===== src/rtl/proc_sched_pkg.sv =====
// proc_sched_pkg: shared constants and types for the proc scheduler.
//   ST_*          FSM state encodings (IDLE, PKT_START, PKT_WAIT, CFG_APPLY, CFG_SETTLE)
//   cfg_target_e  reconfiguration target (CFG_PROC..CFG_EXEC)
//   CNT_W         width of the completion counters
//   mod_onehot()  target -> one-hot {exec, matcher, parser, proc} mod-start vector
package proc_sched_pkg;

  localparam int unsigned CNT_W = 32;
  localparam int unsigned ST_W  = 3;

  localparam logic [ST_W-1:0] ST_IDLE       = 3'd0;
  localparam logic [ST_W-1:0] ST_PKT_START  = 3'd1;
  localparam logic [ST_W-1:0] ST_PKT_WAIT   = 3'd2;
  localparam logic [ST_W-1:0] ST_CFG_APPLY  = 3'd3;
  localparam logic [ST_W-1:0] ST_CFG_SETTLE = 3'd4;

  typedef enum logic [1:0] {
    CFG_PROC    = 2'd0,
    CFG_PARSER  = 2'd1,
    CFG_MATCHER = 2'd2,
    CFG_EXEC    = 2'd3
  } cfg_target_e;

  // Bit 0 = proc, 1 = parser, 2 = matcher, 3 = exec.
  function automatic logic [3:0] mod_onehot(input logic [1:0] tgt);
    return 4'(1) << tgt;
  endfunction

endpackage


===== src/rtl/proc_sched_wdog.sv =====
// proc_sched_wdog: busy-cycle watchdog for one packet in flight.
//   clk, rst   clock, synchronous active-low reset
//   clr        clear the count (packet just started)
//   en         count this cycle (waiting for proc completion)
//   fire_c     combinational: this is the TIMEOUT_CYCLES-th enabled cycle
module proc_sched_wdog #(
  parameter int unsigned TIMEOUT_CYCLES = 1024
) (
  input  logic clk,
  input  logic rst,
  input  logic clr,
  input  logic en,
  output logic fire_c
);

  localparam int unsigned W = $clog2(TIMEOUT_CYCLES + 1);

  logic [W-1:0] cnt;

  // Count enabled cycles; hold once firing since the scheduler leaves the wait state.
  always_ff @(posedge clk) begin
    if (!rst) begin
      cnt <= '0;
    end else if (clr) begin
      cnt <= '0;
    end else if (en && !fire_c) begin
      cnt <= cnt + W'(1);
    end
  end

  assign fire_c = en && (cnt == W'(TIMEOUT_CYCLES - 1));

endmodule


===== src/rtl/proc_sched.sv =====
// proc_sched: sequences one proc instance. Admits packets, issues proc start and waits
// for completion; serialises reconfiguration (mod starts) so they only land while proc
// is idle; arbitrates packets vs configs with a bounded config burst.
// Optional watchdog: define PROC_SCHED_WDOG_EN.
// Ports:
//   clk, rst                       clock, synchronous active-low reset
//   pkt_valid_i/pkt_ready_o        packet request / accept (ready combinational)
//   pkt_done_o                     pulse when the accepted packet finishes
//   cfg_valid_i/cfg_target_i       config request and target (held until cfg_done_o)
//   cfg_ready_o                    config accept (combinational)
//   cfg_done_o                     pulse when settle completes
//   proc_start_o, proc_ready_i     proc handshake
//   proc/ps/mt/ex_mod_start_o      one-cycle reconfiguration strobes
//   pkt_cnt_o, cfg_cnt_o           wrapping completion counters
//   pkt_timeout_o, proc_flush_o    watchdog pulses (0 without PROC_SCHED_WDOG_EN)
import proc_sched_pkg::*;

module proc_sched #(
  parameter int unsigned MAX_CFG_BURST     = 4,
  parameter int unsigned CFG_SETTLE_CYCLES = 4,
  parameter int unsigned TIMEOUT_CYCLES    = 1024
) (
  input  logic             clk,
  input  logic             rst,
  input  logic             pkt_valid_i,
  output logic             pkt_ready_o,
  output logic             pkt_done_o,
  input  logic             cfg_valid_i,
  input  logic [1:0]       cfg_target_i,
  output logic             cfg_ready_o,
  output logic             cfg_done_o,
  output logic             proc_start_o,
  input  logic             proc_ready_i,
  output logic             proc_mod_start_o,
  output logic             ps_mod_start_o,
  output logic             mt_mod_start_o,
  output logic             ex_mod_start_o,
  output logic [CNT_W-1:0] pkt_cnt_o,
  output logic [CNT_W-1:0] cfg_cnt_o,
  output logic             pkt_timeout_o,
  output logic             proc_flush_o
);

  localparam int unsigned BURST_W  = $clog2(MAX_CFG_BURST + 1);
  localparam int unsigned SETTLE_W = 8;

  // Reject parameter values the counters cannot represent.
  if (CFG_SETTLE_CYCLES == 0 || CFG_SETTLE_CYCLES > 255 || TIMEOUT_CYCLES == 0) begin : g_param_chk
    $error("proc_sched: CFG_SETTLE_CYCLES must be 1..255 and TIMEOUT_CYCLES >= 1");
  end

  logic [ST_W-1:0]     state, state_nxt;
  logic [BURST_W-1:0]  burst_cnt, burst_nxt;
  logic [SETTLE_W-1:0] settle_cnt, settle_nxt;
  logic                start_nxt, pdone_nxt, cdone_nxt, tout_nxt, pkt_inc, cfg_inc;
  logic [3:0]          mod_nxt;
  logic                wdog_fire_c;

`ifdef PROC_SCHED_WDOG_EN
  proc_sched_wdog #(
    .TIMEOUT_CYCLES(TIMEOUT_CYCLES)
  ) u_wdog (
    .clk   (clk),
    .rst   (rst),
    .clr   (state == ST_PKT_START),
    .en    (state == ST_PKT_WAIT),
    .fire_c(wdog_fire_c)
  );
`else
  assign wdog_fire_c = 1'b0;
`endif

  // Next state, arbitration and next values of the registered strobes.
  always_comb begin
    state_nxt   = state;
    burst_nxt   = burst_cnt;
    settle_nxt  = settle_cnt;
    pkt_ready_o = 1'b0;
    cfg_ready_o = 1'b0;
    start_nxt   = 1'b0;
    mod_nxt     = 4'b0;
    pdone_nxt   = 1'b0;
    cdone_nxt   = 1'b0;
    tout_nxt    = 1'b0;
    pkt_inc     = 1'b0;
    cfg_inc     = 1'b0;
    case (state)
      ST_IDLE: begin
        // Config wins unless it has used up its burst while a packet waits.
        if (cfg_valid_i && !(pkt_valid_i && burst_cnt == BURST_W'(MAX_CFG_BURST))) begin
          cfg_ready_o = 1'b1;
          mod_nxt     = mod_onehot(cfg_target_i);
          state_nxt   = ST_CFG_APPLY;
          if (burst_cnt != BURST_W'(MAX_CFG_BURST)) begin
            burst_nxt = burst_cnt + BURST_W'(1);
          end
        end else if (pkt_valid_i) begin
          pkt_ready_o = 1'b1;
          start_nxt   = 1'b1;
          burst_nxt   = '0;
          state_nxt   = ST_PKT_START;
        end
      end
      ST_PKT_START: begin
        state_nxt = ST_PKT_WAIT;
      end
      ST_PKT_WAIT: begin
        // A completion on the watchdog's last cycle still counts as normal.
        if (proc_ready_i) begin
          pdone_nxt = 1'b1;
          pkt_inc   = 1'b1;
          state_nxt = ST_IDLE;
        end else if (wdog_fire_c) begin
          pdone_nxt = 1'b1;
          tout_nxt  = 1'b1;
          state_nxt = ST_IDLE;
        end
      end
      ST_CFG_APPLY: begin
        settle_nxt = SETTLE_W'(CFG_SETTLE_CYCLES - 1);
        state_nxt  = ST_CFG_SETTLE;
      end
      ST_CFG_SETTLE: begin
        if (settle_cnt == '0) begin
          cdone_nxt = 1'b1;
          cfg_inc   = 1'b1;
          state_nxt = ST_IDLE;
        end else begin
          settle_nxt = settle_cnt - SETTLE_W'(1);
        end
      end
      default: begin
        state_nxt = ST_IDLE;
      end
    endcase
  end

  // State, counters and registered output strobes.
  always_ff @(posedge clk) begin
    if (!rst) begin
      state            <= ST_IDLE;
      burst_cnt        <= '0;
      settle_cnt       <= '0;
      proc_start_o     <= 1'b0;
      proc_mod_start_o <= 1'b0;
      ps_mod_start_o   <= 1'b0;
      mt_mod_start_o   <= 1'b0;
      ex_mod_start_o   <= 1'b0;
      pkt_done_o       <= 1'b0;
      cfg_done_o       <= 1'b0;
      pkt_timeout_o    <= 1'b0;
      proc_flush_o     <= 1'b0;
      pkt_cnt_o        <= '0;
      cfg_cnt_o        <= '0;
    end else begin
      state            <= state_nxt;
      burst_cnt        <= burst_nxt;
      settle_cnt       <= settle_nxt;
      proc_start_o     <= start_nxt;
      proc_mod_start_o <= mod_nxt[0];
      ps_mod_start_o   <= mod_nxt[1];
      mt_mod_start_o   <= mod_nxt[2];
      ex_mod_start_o   <= mod_nxt[3];
      pkt_done_o       <= pdone_nxt;
      cfg_done_o       <= cdone_nxt;
      pkt_timeout_o    <= tout_nxt;
      proc_flush_o     <= tout_nxt;
      if (pkt_inc) begin
        pkt_cnt_o <= pkt_cnt_o + CNT_W'(1);
      end
      if (cfg_inc) begin
        cfg_cnt_o <= cfg_cnt_o + CNT_W'(1);
      end
    end
  end

endmodule

===== config.mk =====
export PLATFORM = asap7
export DESIGN_NAME = proc_sched
export DESIGN_NICKNAME = d
export VERILOG_FILES = /design/src/rtl/proc_sched_pkg.sv /design/src/rtl/proc_sched_wdog.sv /design/src/rtl/proc_sched.sv
export SDC_FILE = /design/constraint.sdc
export NUM_CORES = 1
export LEC_CHECK = 0
export BUFFER_PORTS_ARGS = -buffer_cell BUFx2_ASAP7_75t_R
export CAP_MARGIN = 0
export CORE_UTILIZATION = 57
export CORNER = WC
export DETAILED_ROUTE_END_ITERATION = 12
export HOLD_SLACK_MARGIN = 2.0
export PLACE_DENSITY = 0.89
export REMOVE_ABC_BUFFERS = 1
export SYNTH_ARGS = -nofsm -noshare
export SYNTH_HDL_FRONTEND = slang
export SYNTH_HIERARCHICAL = 1
export SYNTH_MINIMUM_KEEP_SIZE = 0
export SYNTH_SLANG_ARGS = --single-unit

===== constraint.sdc =====
# times in ps, capacitances in fF
create_clock -name clk -period 600 [get_ports clk]
set_input_delay 180 -clock clk [delete_from_list [all_inputs] [get_ports clk]]
set_output_delay 180 -clock clk [all_outputs]
set_load 0.5 [all_outputs]

==> results.py, run 1 <==
metrics = {
    "run_status": {
        "status": "finished clean",
    },
    "timing": {
        "period_minus_slack_ps": 575,
        "final-hold-violation-count": 0,
        "rsz0062_at_grt": "false",
        "finClkSkew_ps": 6.82,
        "tns_ps": 0,
        "maxSlewViolCount": 0,
        "post-route-period-util_pct": 95.8,
        "tightest_slew_ps": 154,
        "slew_headroom_pct": 51.9,
        "setup_viol": 0,
        "max_freq_mhz": 1740,
    },
    "clock_network": {
        "clockBufferDepth": 2,
        "cts_setup_buffers": 0,
        "clkSlewWorstSetupHoldPaths_ps": 37,
        "clk_latency_ps": 94,
        "ctsResizeCount": 0,
        "ctsHoldBuffers": 0,
        "cts_max_level": 3,
        "clock-sinks": 85,
        "numCtsBuffers": 9,
        "cts-root-buf": "BUFx4",
        "cts_tree": "built",
    },
    "routing": {
        "drt_iter0_drc": 107,
        "finalWirelength_um": 1170,
        "final_antenna_net_count": 0,
        "viasPerCell": 6.93,
        "drt-pass1-iter-count": 3,
        "routed-via-count": 4755,
        "route.detailed.drc": 0,
        "avgRoutedWirePerCell_um": 1.71,
    },
    "synthesis": {
        "ys_seq_elements": 85,
        "syn_area_sq_um": 65.8,
        "syn_area_per_cell_sq_um": 0.123,
        "synthTopCellsByArea": "DFFHQNx1 38%, XNOR2x2 6.8%, AND3x1 6.1%",
        "synth-main-ff-cell": "DFFHQNx1",
        "synth.most_common_cell": "INVx1",
        "ys_warn_count": 32,
        "seq_area_frac_synth_pct": 37.7,
        "synth_top_area_share_pct": 37.7,
        "synth_commonest_cells": "91 x INVx1, 85 x DFFHQNx1, 46 x AND3x1",
        "syn_inst": 535,
        "synth_cell_types": 31,
        "synth_largest_area_cell": "DFFHQNx1",
        "synth-async-reset-ratio_pct": 0,
    },
    "worst_setup_path": {
        "path_cells": "AND3x1, AND3x1, BUFx2",
        "slowest_stage": "DFFHQNx1",
        "criticalPathCategory": "reg -> out",
        "worst-path-max-fanout": 11,
        "timing.rr.start": "pkt_cnt_o[5]",
        "crit_family": "simple AND/OR/NAND/NOR gates",
        "crit_path_end_kind": "output port",
        "startpoint_type": "flip-flop",
        "cp.depth": 3,
        "critical_path_buf_inv_count": 1,
        "r2r_end": "pkt_cnt_o[31]",
        "cp_common_cell": "AND3x1",
        "critical_path_arrival_ps": 395,
        "reg2reg_depth": 5,
        "cp-startpoint": "state[1]",
        "reg2reg_slack_ps": 98,
        "cp_data_required_time_ps": 420,
        "max_stage_delay_ps": 134,
    },
    "run": {
        "drv_cap": 0,
    },
    "pwr": {
        "power.total_uw": 256,
        "power_density_nw_per_um2": 3440,
        "irDropWorstVdd_uv": 2470,
        "power_leakage_nw": 1040,
    },
    "place": {
        "port_buffers": 79,
        "gp_congestion": 0.557,
        "dp_hpwl_um": 886,
    },
    "floorplan": {
        "core_sq_um": 113,
        "start_util_pct": 58.4,
        "dieWidth_um": 12.7,
        "dieHeight_um": 12.7,
        "die-area_sq_um": 162,
        "ios": 82,
        "rows": 39,
    },
    "global_routing": {
        "track_usage_pct": 8.90,
        "grt_pass1_vias": 4554,
        "grt_first_pass_wirelength_um": 1960,
        "overflow": 0,
        "grt_max_degree": 38,
    },
    "min_path": {
        "min_to": "pkt_cnt_o[21]",
        "hold_depth": 2,
        "hp-class": "reg -> reg",
        "min-delay-start": "pkt_cnt_o[21]",
    },
    "layout": {
        "syn_to_final_growth_pct": 13.5,
        "drive_above_1_share_pct": 33.6,
        "finalNetCount": 610,
        "fillers": 573,
        "diodes": 0,
    },
}
## routing by layer
layer	global-route usage (%)	wire, um	up-vias
M4	2.73	93	63
M6	0	0	0
M5	3.33	44	0
M2	19.2	444	2487
M3	18.3	587	261
M7	0	0	-
M1	-	-	1944
## cell families after synthesis
group | after synthesis | share of synthesized area [%]
buffers and inverters | 116 | 8.85
xor gates and xnor gates | 31 | 7.63
DFF | 85 | 37.7
other | 1 | 0.0665
and+or+nand+nor | 242 | 36.0
AOI/OAI and AO/OA | 60 | 9.76
## worst reg2reg max path, stage by stage (launching register included)
cell and delay [ps]:
DFFHQNx1 119, OR5x2 107, OR5x2 110, OR4x1 78, OAI21x1 24, AND3x2 42
## cells in the final DEF (no fill, tap or decap), types with 2 or more instances in the layout
cell / count
AO21x1: 18
BUFx4f: 2
XNOR2x2: 28
XNOR2x1: 3
AND4x1: 17
INVx1: 91
TIELOx1: 2
BUFx4: 9
OR5x1: 9
OA21x2: 11
OR5x2: 2
DFFHQNx1: 84
OR2x2: 11
OR3x2: 3
AND2x2: 38
OR4x1: 29
NAND2x1: 14
NOR2x1: 16
NOR3x1: 8
AND5x1: 10
OA211x2: 9
BUFx24: 2
AOI21x1: 6
AND3x1: 46
OR3x1: 32
OAI21x1: 14
NAND3x1: 4
BUFx2: 81
## layout make-up
type,instances,area [sq um],area share [%]
Sequential cell,85,24.8,33.2
Clock buffer,16,2.38,3.18
Inverter,91,3.98,5.33
Timing Repair Buffer,81,5.99,8.03
Tie cell,2,0.0875,0.117
Multi-Input combinational cell,333,35.1,47.0
Tap cell,78,2.27,3.05
## sequential cells by signal (all words and copies together), names as in the netlist
name              cells
pkt_cnt_o            32
cfg_cnt_o            32
proc_mod_start_o      1
pkt_done_o            1
ps_mod_start_o        1
cfg_done_o            1
settle_cnt            8
proc_start_o          1
ex_mod_start_o        1
burst_cnt             3
mt_mod_start_o        1
state                 3
## through the flow
stage / instances / setup WS, ps / util (%) / area (sq um) / hold WS, ps
global route: 686 / 4.46 / 66.3 / 74.6 / 101
global placement: 670 / 71.7 / 64.2 / 72.2 / 103
CTS: 686 / 4.05 / 66.3 / 74.6 / 104
detailed placement: 670 / 65.8 / 64.2 / 72.2 / 103
finish: 686 / 25.1 / 66.3 / 74.6 / 105
floorplan: 511 / 118 / - / 64.0 / 98.2
## worst max-delay path by stage
stage	to	slack (ps)
2_1_floorplan	pkt_cnt_o[9]	118
3_3_place_gp	pkt_cnt_o[9]	72
3_5_place_dp	pkt_cnt_o[9]	66
4_1_cts	pkt_ready_o	4
5_1_grt	pkt_ready_o	4
6_report	pkt_ready_o	25
## where the power goes
group / switching (mW) / internal [mW] / total, mW / leakage, nW
logic: 0.00921 / 0.00708 / 0.0171 / 785
clock network: 0.0434 / 0.0599 / 0.103 / 44.6
registers: 0.00239 / 0.133 / 0.136 / 215
total: 0.0550 / 0.200 / 0.256 / 1040
No activity file was read; power rests on OpenSTA's default activity.
==> run 2, diff against run 1 <==
--- a/config.mk
+++ b/config.mk
@@ -5,13 +5,14 @@
 export SDC_FILE = /design/constraint.sdc
 export NUM_CORES = 1
 export LEC_CHECK = 0
+export ABC_AREA = 1
 export BUFFER_PORTS_ARGS = -buffer_cell BUFx2_ASAP7_75t_R
 export CAP_MARGIN = 0
-export CORE_UTILIZATION = 57
+export CORE_UTILIZATION = 59
 export CORNER = WC
 export DETAILED_ROUTE_END_ITERATION = 12
 export HOLD_SLACK_MARGIN = 2.0
-export PLACE_DENSITY = 0.89
+export PLACE_DENSITY = 0.91
 export REMOVE_ABC_BUFFERS = 1
 export SYNTH_ARGS = -nofsm -noshare
 export SYNTH_HDL_FRONTEND = slang
==> run 2 against run 1 <==
  * Critical path type unchanged
  * Via count up 18%
  * Clock-buffer cell count fell by 2
  * Die area rose by 17%
  * Design area increased by 20%
==> results.py, run 2 <==
metrics = {
    "run_status": {
        "status": "finished clean",
    },
    "timing": {
        "finClkSkew_ps": 7.49,
        "rsz0062_at_grt": "false",
        "maxSlewViolCount": 0,
        "post-route-period-util_pct": 93.0,
        "final-hold-violation-count": 0,
        "period_minus_slack_ps": 558,
        "slew_headroom_pct": 39.0,
        "tightest_slew_ps": 195,
        "max_freq_mhz": 1790,
        "setup_viol": 0,
        "final.setup.worst_slack_ps": 42.1,
    },
    "pwr": {
        "power_density_nw_per_um2": 2820,
        "comb_power_share_pct": 11.3,
        "power_leakage_nw": 1130,
        "p_int_uw": 187,
        "irDropWorstVdd_uv": 1420,
        "p_seq_share_pct": 54.3,
        "pwr-share-clk_pct": 34.5,
        "p_sw_uw": 64.0,
        "sw_frac_of_total_pct": 25.3,
    },
    "layout": {
        "multi_input_area_sq_um": 49.1,
        "drive_above_1_share_pct": 27.3,
        "reg_top3": "cfg_cnt_o: 32 flops, pkt_cnt_o: 32 flops, settle_cnt: 8 flops",
        "final_cells": 855,
        "layout_common_cells": "106 x NOR2x1, 103 x INVx1, 85 x DFFHQNx1",
        "final_common_cell": "NOR2x1",
        "syn_to_final_growth_pct": 9.88,
        "final_area_sq_um": 89.6,
        "diodes": 0,
        "regArea_sq_um": 24.8,
        "fillers": 702,
        "finalNetCount": 771,
    },
    "synthesis": {
        "ys_warn_count": 32,
        "synth_commonest_cells": "106 x NOR2x1, 104 x INVx1, 85 x DFFHQNx1",
        "ys_seq_elements": 85,
        "syn_inst": 692,
        "synth-main-ff-cell": "DFFHQNx1",
        "synth-async-reset-ratio_pct": 0,
        "synthTopCellsByArea": "DFFHQNx1 30%, NOR2x1 11%, NAND2x1 8.4%",
        "syn_area_per_cell_sq_um": 0.118,
        "synth_top_area_share_pct": 30.4,
        "syn_area_sq_um": 81.6,
        "synth.most_common_cell": "NOR2x1",
        "seq_area_frac_synth_pct": 30.4,
        "synth_cell_types": 34,
        "synth_largest_area_cell": "DFFHQNx1",
    },
    "routing": {
        "viasPerCell": 6.54,
        "final_antenna_net_count": 0,
        "finalWirelength_um": 1470,
        "wl_m2_um": 531,
        "m3_length_um": 775,
        "drt_iter0_drc": 110,
        "avgRoutedWirePerCell_um": 1.72,
        "routed-via-count": 5595,
        "wl_m4_um": 121,
        "drt-pass1-iter-count": 3,
        "route.detailed.drc": 0,
    },
    "worst_setup_path": {
        "cp_data_required_time_ps": 420,
        "startpoint_type": "flip-flop",
        "reg2reg_depth": 8,
        "slowest_stage": "DFFHQNx1",
        "critical_path_arrival_ps": 378,
        "path_cells": "INVx1, AND3x1, AO21x1, NOR2x1, BUFx2",
        "criticalPathCategory": "reg -> out",
        "worst-path-max-fanout": 4,
        "max_stage_delay_ps": 92,
        "crit_path_end_kind": "output port",
    },
    "floorplan": {
        "start_util_pct": 60.0,
        "core_sq_um": 136,
        "ios": 82,
        "rows": 43,
        "dieHeight_um": 13.8,
        "dieWidth_um": 13.8,
        "die-area_sq_um": 189,
    },
    "clock_network": {
        "ctsHoldBuffers": 0,
        "clockBufferDepth": 2,
        "cts_setup_buffers": 0,
        "cts-root-buf": "BUFx4",
        "clkSlewWorstSetupHoldPaths_ps": 37,
        "clk_latency_ps": 95,
        "clock-sinks": 85,
        "cts_tree": "built",
        "cts_max_level": 3,
        "numCtsBuffers": 9,
        "ctsResizeCount": 0,
    },
    "place": {
        "dp.cells": 839,
        "port_buffers": 79,
        "dp_hpwl_um": 1150,
        "gp_congestion": 0.562,
        "placed_area_sq_um": 87.7,
        "pre_cts_ws_ps": 65.0,
    },
    "min_path": {
        "hp-class": "reg -> reg",
        "hold_depth": 1,
    },
    "run": {
        "drv_cap": 0,
    },
    "global_routing": {
        "grt_first_pass_wirelength_um": 2440,
        "track_usage_pct": 9.65,
        "overflow": 0,
        "grt_max_degree": 50,
        "grt_pass1_vias": 5498,
    },
}
run 2: changes by cell type in the layout (fill, tap and decap cells not counted), sizes merged, moves of 12 or more:
cell,previous run,this run
NAND2,14,87
XNOR2,31,0
NAND3,4,16
OAI21,14,39
INV,91,109
AOI21,6,39
OR3,35,4
NOR2,16,121
OR4,29,4
run 2: final cells by class:
class	instances	share of cell area, %
Tap cell	86	2.80
Tie cell	2	0.0976
Inverter	107	5.29
Timing Repair Buffer	85	7.24
Clock inverter	2	0.163
Clock buffer	14	1.94
Multi-Input combinational cell	474	54.8
Sequential cell	85	27.7
run 2: routing by layer:
| layer | part of all wire, % | vias to the layer above | global-route usage (%) |
|---|---|---|---|
| M7 | 0 | - | 0 |
| M6 | 0 | 0 | 0 |
| M5 | 2.5 | 0 | 2.77 |
| M4 | 8.2 | 51 | 2.59 |
| M3 | 53 | 273 | 21.3 |
| M2 | 36 | 2955 | 20.0 |
| M1 | - | 2316 | - |
run 2: final timing paths:
check,startpoint,endpoint,slack (ps)
worst min register to register,burst_cnt[2],burst_cnt[2],78
worst max register to register,settle_cnt[0],cfg_cnt_o[14],84
worst max-delay path,burst_cnt[2],cfg_ready_o,42
worst min-delay path,burst_cnt[2],burst_cnt[2],78
run 2: through the flow:
stage / hold slack (ps) / total power [mW] / utilization (%) / TNS [ps]
3_3_place_gp: 76.4 / 0.170 / 64.5 / 0
6_report: 78.1 / 0.252 / 65.9 / 0
2_1_floorplan: 74.9 / 0.164 / - / -323
5_1_grt: 80.1 / 0.259 / 65.9 / 0
4_1_cts: 77.7 / 0.253 / 65.9 / 0
3_5_place_dp: 76.9 / 0.171 / 64.5 / 0
run 2: critical path, delay by kind of cell (launching register included):
family | cells | cell delay, ps
buf+inv | 2 | 62
simple gates | 2 | 80
flops | 1 | 92
compound gates | 1 | 50
run 2: power groups by stage:
stage	combinational [mW]	clock [mW]	sequential, mW
global route	0.0300	0.0917	0.137
floorplan	0.0219	0	0.142
detailed placement	0.0285	0	0.143
CTS	0.0286	0.0873	0.137
global placement	0.0277	0	0.142
finish	0.0284	0.0870	0.137
run 2: logic make-up after synthesis:
| logic type | count (synthesis) | share of synthesized area [%] |
|---|---|---|
| flip-flops | 85 | 30.4 |
| XOR/XNOR | 7 | 1.38 |
| AO/OA/AOI/OAI | 124 | 16.9 |
| AND/OR/NAND/NOR | 343 | 42.0 |
| other | 1 | 0.0536 |
| buffers and inverters | 132 | 9.31 |
==> run 3, diff against run 2 <==
--- a/config.mk
+++ b/config.mk
@@ -8,8 +8,10 @@
 export ABC_AREA = 1
 export BUFFER_PORTS_ARGS = -buffer_cell BUFx2_ASAP7_75t_R
 export CAP_MARGIN = 0
+export CORE_ASPECT_RATIO = 2
 export CORE_UTILIZATION = 59
 export CORNER = WC
+export CTS_CLUSTER_SIZE = 14
 export DETAILED_ROUTE_END_ITERATION = 12
 export HOLD_SLACK_MARGIN = 2.0
 export PLACE_DENSITY = 0.91
==> run 3 against run 2 <==
  * Power is 5.5% lower
  * Sequential power hardly changed
  * Combinational power hardly changed
  * Critical path depth stayed put
  * Hold slack better by 2.8 ps
  * Final cell count is 4.0% higher
  * Utilization is 0.41 points higher
  * Wire length is 6.6% higher
  * Largest cell class unchanged
==> results.py, run 3 (synthesis results as in run 2) <==
metrics = {
    "run_status": {
        "status": "finished clean",
    },
    "layout": {
        "syn_to_final_growth_pct": 10.6,
        "final_common_cell": "NOR2x1",
        "fillers": 695,
        "final_area_sq_um": 90.2,
        "finalNetCount": 771,
        "reg_top3": "cfg_cnt_o: 32 flops, pkt_cnt_o: 32 flops, settle_cnt: 8 flops",
        "diodes": 0,
        "layout_common_cells": "106 x NOR2x1, 103 x INVx1, 85 x DFFHQNx1",
        "final_cells": 889,
        "drive_above_1_share_pct": 27.1,
        "utilization_pct": 66.3,
    },
    "routing": {
        "wl_m4_um": 97,
        "route.detailed.drc": 0,
        "avgRoutedWirePerCell_um": 1.76,
        "drt-pass1-iter-count": 4,
        "finalWirelength_um": 1560,
        "drt_iter0_drc": 94,
        "viasPerCell": 6.39,
        "routed-via-count": 5684,
        "wl_m2_um": 475,
        "final_antenna_net_count": 0,
        "m3_length_um": 947,
    },
    "floorplan": {
        "ios": 82,
        "core_sq_um": 136,
        "start_util_pct": 59.9,
        "dieHeight_um": 18.6,
        "dieWidth_um": 10.3,
        "die-area_sq_um": 192,
        "rows": 61,
    },
    "worst_setup_path": {
        "critical_path_arrival_ps": 382,
        "reg2reg_slack_ps": 98,
        "crit_family": "flip-flops",
        "max_stage_delay_ps": 94,
        "startpoint_type": "flip-flop",
        "slowest_stage": "DFFHQNx1",
        "criticalPathCategory": "reg -> out",
        "path_cells": "INVx1, AND3x1, AO21x1, NOR2x1, BUFx2",
        "crit_path_end_kind": "output port",
        "cp_data_required_time_ps": 420,
        "worst-path-max-fanout": 4,
        "critical_path_buf_inv_count": 2,
    },
    "timing": {
        "post-route-period-util_pct": 93.6,
        "rsz0062_at_grt": "false",
        "hold_slack_ps": 80.9,
        "final-hold-violation-count": 0,
        "tns_ps": 0,
        "setup_viol": 0,
        "slew_headroom_pct": 28.7,
        "period_minus_slack_ps": 562,
        "tightest_slew_ps": 228,
        "finClkSkew_ps": 7.92,
        "max_freq_mhz": 1780,
        "maxSlewViolCount": 0,
        "final.setup.worst_slack_ps": 38.3,
    },
    "clock_network": {
        "numCtsBuffers": 9,
        "clkSlewWorstSetupHoldPaths_ps": 39,
        "ctsHoldBuffers": 0,
        "cts_tree": "built",
        "cts-root-buf": "BUFx4",
        "clk_latency_ps": 94,
        "clock-sinks": 85,
        "clockBufferDepth": 2,
        "ctsResizeCount": 0,
        "cts_max_level": 3,
        "cts_setup_buffers": 0,
    },
    "place": {
        "pre_cts_ws_ps": 74.4,
        "placed_area_sq_um": 88.8,
        "port_buffers": 79,
        "dp.cells": 875,
        "gp_congestion": 0.597,
        "dp_hpwl_um": 1270,
    },
    "pwr": {
        "irDropWorstVdd_uv": 1080,
        "power_density_nw_per_um2": 2640,
        "power_leakage_nw": 1120,
        "power.total_uw": 238,
    },
    "global_routing": {
        "overflow": 0,
        "grt_first_pass_wirelength_um": 2540,
        "track_usage_pct": 10.1,
        "grt_max_degree": 50,
        "grt_pass1_vias": 5673,
    },
    "min_path": {
        "hp-class": "reg -> reg",
    },
    "run": {
        "drv_cap": 0,
    },
}
==> run 3: cell types whose count changed in the layout (fill, tap and decap cells not counted), sizes merged <==
cell and delta:
BUF -4, INV +2
==> run 3: final cells by class <==
type / count / area, sq um / share of cell area (%)
multi-input cells: 474 / 49.1 / 54.5
clock buffers: 10 / 1.12 / 1.24
clock inverters: 4 / 0.292 / 0.323
repair buffers: 85 / 6.49 / 7.19
flip-flops and latches: 85 / 24.8 / 27.5
tie cells: 2 / 0.0875 / 0.0970
well taps: 122 / 3.56 / 3.94
inverters: 107 / 4.74 / 5.25
==> run 3: power breakdown <==
group	switching, mW	leakage (nW)	internal, mW
Combinational	0.0173	885	0.0103
Sequential	0.00228	215	0.134
Clock	0.0441	23.3	0.0289
==> run 3: path summary, 6_finish.rpt <==
| check | start | to | cells after the start |
|---|---|---|---|
| setup reg to reg | settle_cnt[0] | cfg_cnt_o[30] | 9 |
| setup / recovery | burst_cnt[2] | cfg_ready_o | 5 |
| hold reg to reg | burst_cnt[2] | burst_cnt[2] | 1 |
| hold / removal | burst_cnt[2] | burst_cnt[2] | 1 |
==> run 3: metal layers <==
metal	GRT usage, %	up-vias	share of wire, %
M1	-	2314	-
M2	16.5	3066	30
M3	26.4	246	61
M4	2.59	58	6.2
M5	2.59	0	2.8
M6	0	0	0
M7	0	-	0
